### config.mk
export PLATFORM = asap7
export DESIGN_NAME = alu_seq
export DESIGN_NICKNAME = d
export VERILOG_FILES = /design/src/rtl/alu_seq_pkg.sv /design/src/rtl/alu_seq_bytesel.sv /design/src/rtl/alu_seq.sv
export SDC_FILE = /design/constraint.sdc
export NUM_CORES = 1
export LEC_CHECK = 0
export BUFFER_PORTS_ARGS = -buffer_cell BUFx3_ASAP7_75t_R
export CAP_MARGIN = 10
export CORE_MARGIN = 1.5
export CORE_UTILIZATION = 50
export CORNER = TC
export DETAILED_ROUTE_END_ITERATION = 6
export PLACE_DENSITY = 0.76
export SYNTH_ARGS = -nofsm -noshare
export SYNTH_HDL_FRONTEND = slang
export SYNTH_HIERARCHICAL = 1
export SYNTH_MINIMUM_KEEP_SIZE = 0
export SYNTH_SLANG_ARGS = --single-unit
### constraint.sdc
# times in ps, capacitances in fF
create_clock -name clk -period 508 [get_ports clk]
set_input_delay 25.4 -clock clk [delete_from_list [all_inputs] [get_ports clk]]
set_output_delay 25.4 -clock clk [all_outputs]
set_load 5 [all_outputs]
### src/rtl/alu_seq_pkg.sv
// Shared opcode constants, FSM state type and default width for alu_seq.
package alu_seq_pkg;

    localparam int unsigned NBYTES_DEFAULT = 4;

    localparam logic [3:0] OP_ADD    = 4'd0;
    localparam logic [3:0] OP_SUB    = 4'd1;
    localparam logic [3:0] OP_LSHIFT = 4'd2;
    localparam logic [3:0] OP_RSHIFT = 4'd3;
    localparam logic [3:0] OP_XOR    = 4'd4;
    localparam logic [3:0] OP_CMP    = 4'd5;
    localparam logic [3:0] OP_AND    = 4'd6;
    localparam logic [3:0] OP_NAND   = 4'd7;
    localparam logic [3:0] OP_OR     = 4'd8;
    localparam logic [3:0] OP_NOR    = 4'd9;

    typedef enum logic [1:0] {
        ST_IDLE,
        ST_ISSUE,
        ST_DONE
    } state_e;

    function automatic logic msb_first(input logic [3:0] op);
        return (op == OP_RSHIFT) || (op == OP_CMP);
    endfunction

    function automatic logic is_known(input logic [3:0] op);
        return op <= OP_NOR;
    endfunction

    function automatic logic is_chained(input logic [3:0] op);
        return (op == OP_ADD) || (op == OP_SUB) || (op == OP_LSHIFT) || (op == OP_RSHIFT);
    endfunction

endpackage

### src/rtl/alu_seq_bytesel.sv
// Maps the issue counter to a byte index (LSB- or MSB-first by opcode)
// and extracts the matching operand bytes.
module alu_seq_bytesel
    import alu_seq_pkg::*;
#(
    parameter int unsigned NBYTES = NBYTES_DEFAULT,
    parameter int unsigned CW     = (NBYTES > 1) ? $clog2(NBYTES) : 1
) (
    input  logic [3:0]          i_op,
    input  logic [CW-1:0]       i_cnt,
    input  logic [8*NBYTES-1:0] i_a,
    input  logic [8*NBYTES-1:0] i_b,
    output logic [CW-1:0]       o_idx,
    output logic [7:0]          o_a_byte,
    output logic [7:0]          o_b_byte
);

    logic [CW-1:0] w_idx;

    always_comb begin
        w_idx    = msb_first(i_op) ? (CW'(NBYTES - 1) - i_cnt) : i_cnt;
        o_idx    = w_idx;
        o_a_byte = i_a[8*int'(w_idx) +: 8];
        o_b_byte = i_b[8*int'(w_idx) +: 8];
    end

endmodule

### src/rtl/alu_seq.sv
// Multi-byte operation sequencer around an external 8-bit ALU.
// Optional feature: define ALU_SEQ_STATS_EN to enable the op_count counter.
module alu_seq
    import alu_seq_pkg::*;
#(
    parameter int unsigned NBYTES = NBYTES_DEFAULT
) (
    input  logic                clk,
    input  logic                rst_n,
    input  logic                req_valid,
    output logic                req_ready,
    input  logic [3:0]          req_op,
    input  logic [8*NBYTES-1:0] req_a,
    input  logic [8*NBYTES-1:0] req_b,
    input  logic                req_cin,
    output logic [7:0]          alu_opa,
    output logic [7:0]          alu_opb,
    output logic [3:0]          alu_opcode,
    output logic                alu_cin,
    input  logic [7:0]          alu_res,
    input  logic                alu_cout,
    output logic                rsp_valid,
    input  logic                rsp_ready,
    output logic [8*NBYTES-1:0] rsp_data,
    output logic                rsp_cout,
    output logic [15:0]         op_count
);

    localparam int unsigned W  = 8 * NBYTES;
    localparam int unsigned CW = (NBYTES > 1) ? $clog2(NBYTES) : 1;

    state_e        r_state;
    state_e        w_next;
    logic [3:0]    r_op;
    logic [W-1:0]  r_a;
    logic [W-1:0]  r_b;
    logic [CW-1:0] r_cnt;
    logic          r_carry;
    logic [W-1:0]  r_data;

    logic [CW-1:0] w_idx;
    logic [7:0]    w_abyte;
    logic [7:0]    w_bbyte;
    logic          w_last;

    alu_seq_bytesel #(.NBYTES(NBYTES), .CW(CW)) u_bytesel (
        .i_op     (r_op),
        .i_cnt    (r_cnt),
        .i_a      (r_a),
        .i_b      (r_b),
        .o_idx    (w_idx),
        .o_a_byte (w_abyte),
        .o_b_byte (w_bbyte)
    );

    // CMP stops early on the first non-equal byte; unknown opcodes take one cycle.
    always_comb begin
        w_last = 1'b0;
        if (!is_known(r_op))
            w_last = 1'b1;
        else if ((r_op == OP_CMP) && (alu_res != 8'h01))
            w_last = 1'b1;
        else if (r_cnt == CW'(NBYTES - 1))
            w_last = 1'b1;
    end

    always_comb begin
        w_next = r_state;
        case (r_state)
            ST_IDLE:  if (req_valid) w_next = ST_ISSUE;
            ST_ISSUE: if (w_last)    w_next = ST_DONE;
            ST_DONE:  if (rsp_ready) w_next = ST_IDLE;
            default:  w_next = ST_IDLE;
        endcase
    end

    always_comb begin
        alu_opa    = '0;
        alu_opb    = '0;
        alu_opcode = '0;
        alu_cin    = 1'b0;
        if (r_state == ST_ISSUE) begin
            alu_cin    = r_carry;
            alu_opcode = (r_op == OP_SUB) ? OP_ADD : r_op;
            case (r_op)
                OP_SUB: begin
                    alu_opa = w_abyte;
                    alu_opb = ~w_bbyte;
                end
                OP_LSHIFT: alu_opa = w_abyte;
                OP_RSHIFT: alu_opb = w_abyte;
                default: begin
                    alu_opa = w_abyte;
                    alu_opb = w_bbyte;
                end
            endcase
        end
    end

    always_ff @(posedge clk or negedge rst_n) begin
        if (!rst_n) begin
            r_state <= ST_IDLE;
            r_op    <= '0;
            r_a     <= '0;
            r_b     <= '0;
            r_cnt   <= '0;
            r_carry <= 1'b0;
            r_data  <= '0;
        end else begin
            r_state <= w_next;
            case (r_state)
                ST_IDLE: begin
                    if (req_valid) begin
                        r_op    <= req_op;
                        r_a     <= req_a;
                        r_b     <= req_b;
                        r_cnt   <= '0;
                        r_data  <= '0;
                        r_carry <= (req_op == OP_SUB) ? 1'b1 :
                                   is_chained(req_op) ? req_cin : 1'b0;
                    end
                end
                ST_ISSUE: begin
                    r_cnt <= r_cnt + CW'(1);
                    if (is_chained(r_op))
                        r_carry <= alu_cout;
                    if (r_op == OP_CMP) begin
                        if (w_last)
                            r_data <= {{(W-8){1'b0}}, alu_res};
                    end else if (is_known(r_op)) begin
                        r_data[8*int'(w_idx) +: 8] <= alu_res;
                    end
                end
                default: ;
            endcase
        end
    end

    assign req_ready = (r_state == ST_IDLE);
    assign rsp_valid = (r_state == ST_DONE);
    assign rsp_data  = r_data;
    assign rsp_cout  = r_carry;

`ifdef ALU_SEQ_STATS_EN
    logic [15:0] r_op_count;

    always_ff @(posedge clk or negedge rst_n) begin
        if (!rst_n)
            r_op_count <= '0;
        else if ((r_state == ST_DONE) && rsp_ready && (r_op_count != 16'hFFFF))
            r_op_count <= r_op_count + 16'd1;
    end

    assign op_count = r_op_count;
`else
    assign op_count = '0;
`endif

endmodule

==> flow_summary.yaml <==
critical_path:
  worstSetupStartpointType: "flop"
  required_ps: 483
  cp_max_fo: 22
  critPathKind: "flop to primary output"
  crit_path_end_kind: "primary output"
  arrival_ps: 461
routing:
  drt_iter0_markers: 167
  wl_m3_microns: 1075
  m4_length_microns: 253
  drcViolationCount: 0
  vias: 7908
  wirelength_microns: 2257
  ant_nets: 0
  top_layer_used: "M5"
  vias_per_cell: 6.618
  drt-wirelength-per-cell_microns: 1.889
  m2_length_microns: 846
  first_pass_iters: 4
cts:
  cts.path.max_buffers: 2
  insertion_delay_ps: 66
  cts_resized: 0
  cts_tree: "built"
  cts_inserted_buffers: 9
  root_buffer: "BUFx4"
  clock_sinks: 105
  cts.htree.levels: 3
  cts.clk_slew.worst_paths_ps: 31
yosys:
  ys.warnings.count: 33
  synth_area_sq_um: 100.4
  synth_flop_cell: "DFFASRHQNx1"
  synthCells: 808
  synth-async-reset-ratio: 1.000
  ys_ff_latch: 105
  yosysSeqAreaShare: 0.3966
  yosys.cell_types.count: 41
  syn_avg_cell_area_sq_um: 0.1242
  synth_top_cell_by_area: "DFFASRHQNx1"
  yosysTopAreaCellShare: 0.3966
  synth.area.top_cells: "DFFASRHQNx1, AND2x2, AO21x1, OR3x1, INVx1"
global_route:
  grt_pass1_wl_microns: 3576
  grt_pass1_vias: 7088
  grt_use_total: 0.09136
  grt.overflow.total: 0
  grt_start_max_net_pins: 78
cells_and_area:
  nets: 1169
  diodes: 0
  fillers: 1147
  fin_cells: 1195
  regArea_sq_um: 39.80
  drive_gt1_frac: 0.3969
  syn2layout_area_growth_pct: 21.14
  final_area_sq_um: 121.6
  multi_input_area_sq_um: 48.55
sta:
  rsz0062_at_grt: "no"
  relSlewSlack: 0.1898
  finalSetupViolCount: 0
  skew_ps: 4.428
  fin_crit_sh: 0.9578
  worst_slack_ps: 21.43
  max_freq_ghz: 2.055
  slew_violations: 0
  tightest_slew_ps: 259.3
  fin_crit_ps: 486.6
  setup_tns_ps: 0
  hold_viol_final: 0
floorplan:
  die_area_sq_um: 294.7
  die_width_microns: 17.17
  start_util: 0.5053
  fp.dieH_microns: 17.17
  pin_count: 154
  core-area_sq_um: 198.6
  rows: 52
pwr:
  power_density_nw_per_um2: 13320
  peakVddDrop_v: 0.003960
  leakage_nw: 95.99
place:
  placed_cell_area_sq_um: 114.8
  placed_cells: 1108
  dp_slack_ps: 100.6
  gp_congestion: 0.5788
  dp_hpwl_microns: 1660
  io_buffer_count: 137
min_path:
  min_path_type: "input port to asynchronous set/reset pin"
flow_run:
  maxCapViolCount: 0
run_status:
  status: "completed"
power by group:
group	internal [W]	switching (W)
Combinational	0.000475	0.000589
Clock	0.0000462	0.0000807
Sequential	0.000371	0.0000574
Total	0.000892	0.000728
registers in the layout, indices dropped and copies added, names as in the netlist:
register	flops
r_a	32
r_b	32
r_cnt	2
r_op	4
r_state	2
rsp_cout	1
rsp_data	32
layer usage:
layer,track usage,up-vias
M7,0,-
M2,0.2167,4217
M3,0.1779,536
M5,0.02738,0
M4,0.02497,83
M1,-,3072
M6,0,0
repair_timing:
| item | 4_1_cts | 5_1_grt |
|---|---|---|
| endpoints found under the hold margin | 76 | 0 |
| hold buffers | 72 | 0 |
| setup buffers | 0 | 0 |
| endpoints found under the setup margin | 0 | 0 |
cells in the mapped netlist (2+ instances only):
cell type    instances
BUFx4                2
AND3x1               8
AND2x2             151
AND4x2              16
NAND2x1             22
BUFx8                4
XNOR2x2              2
OR3x1               66
INVx2                3
AOI21x1              2
BUFx3                5
DFFASRHQNx1        105
BUFx2               43
OR2x2               10
OR4x1               34
AO32x1               8
NOR2x2               4
BUFx4f               3
BUFx6f              11
OAI21x1             32
AO21x1             136
OA211x2              3
AND4x1               2
NOR2x1               8
OA21x2               4
INVx1              109
critical path: stages (launching register included):
cell         delay [ps]
DFFASRHQNx1          83
INVx2                24
XNOR2x1              29
NOR3x1               49
BUFx3                53
OR3x1                36
AND4x2               21
OR2x2                22
AO32x1               28
AND2x2               21
BUFx3                24
final cells by class:
type                            instances  share of cell area
Multi-Input combinational cell        517              0.3993
Sequential cell                       105              0.3274
Timing Repair Buffer                  219              0.1499
Tie cell                              121             0.04353
Inverter                              114             0.04233
Tap cell                              104             0.02494
Clock buffer                           11            0.009833
Clock inverter                          4            0.002758
cells in the final DEF (no fill, tap or decap), types with 16 or more instances in the layout:
cell	n
AND2x2	151
BUFx3	145
AO21x1	136
INVx1	107
DFFASRHQNx1	105
TIEHIx1	105
BUFx2	73
OR3x1	66
OR4x1	34
OAI21x1	32
NAND2x1	22
TIELOx1	16
AND4x2	16
stage by stage:
stage          utilization  total power [W]  hold WS [ps]
2_1_floorplan            -         0.001357         4.237
6_report            0.6121         0.001620         4.008
5_1_grt             0.6121         0.001680        0.2354
3_3_place_gp        0.5780         0.001479         55.61
4_1_cts             0.6121         0.001620         1.266
3_5_place_dp        0.5780         0.001488         56.37
logic make-up (layout without fill, tap and decap cells):
| family | after synthesis | count (layout) | synth area share |
|---|---|---|---|
| xor+xnor | 3 | 3 | 0.004939 |
| compound gates | 189 | 189 | 0.1814 |
| buf+inv | 184 | 348 | 0.1188 |
| other cells | 2 | 121 | 0.0008716 |
| simple gates | 325 | 325 | 0.2974 |
| flops | 105 | 105 | 0.3966 |
worst paths after layout:
check,start,to,slack (ps),depth (start not counted)
min in group clk,alu_res[0],rsp_data[0],4,4
max in group asynchronous,rst_n,r_a[24],350,3
min,rst_n,rsp_data[3],4,2
max reg2reg,r_op[2],rsp_data[20],118,9
max,r_op[2],alu_opb[1],21,10
min reg2reg,rsp_data[19],rsp_data[19],55,1
Note: power is estimated with default switching activity, not from simulation.
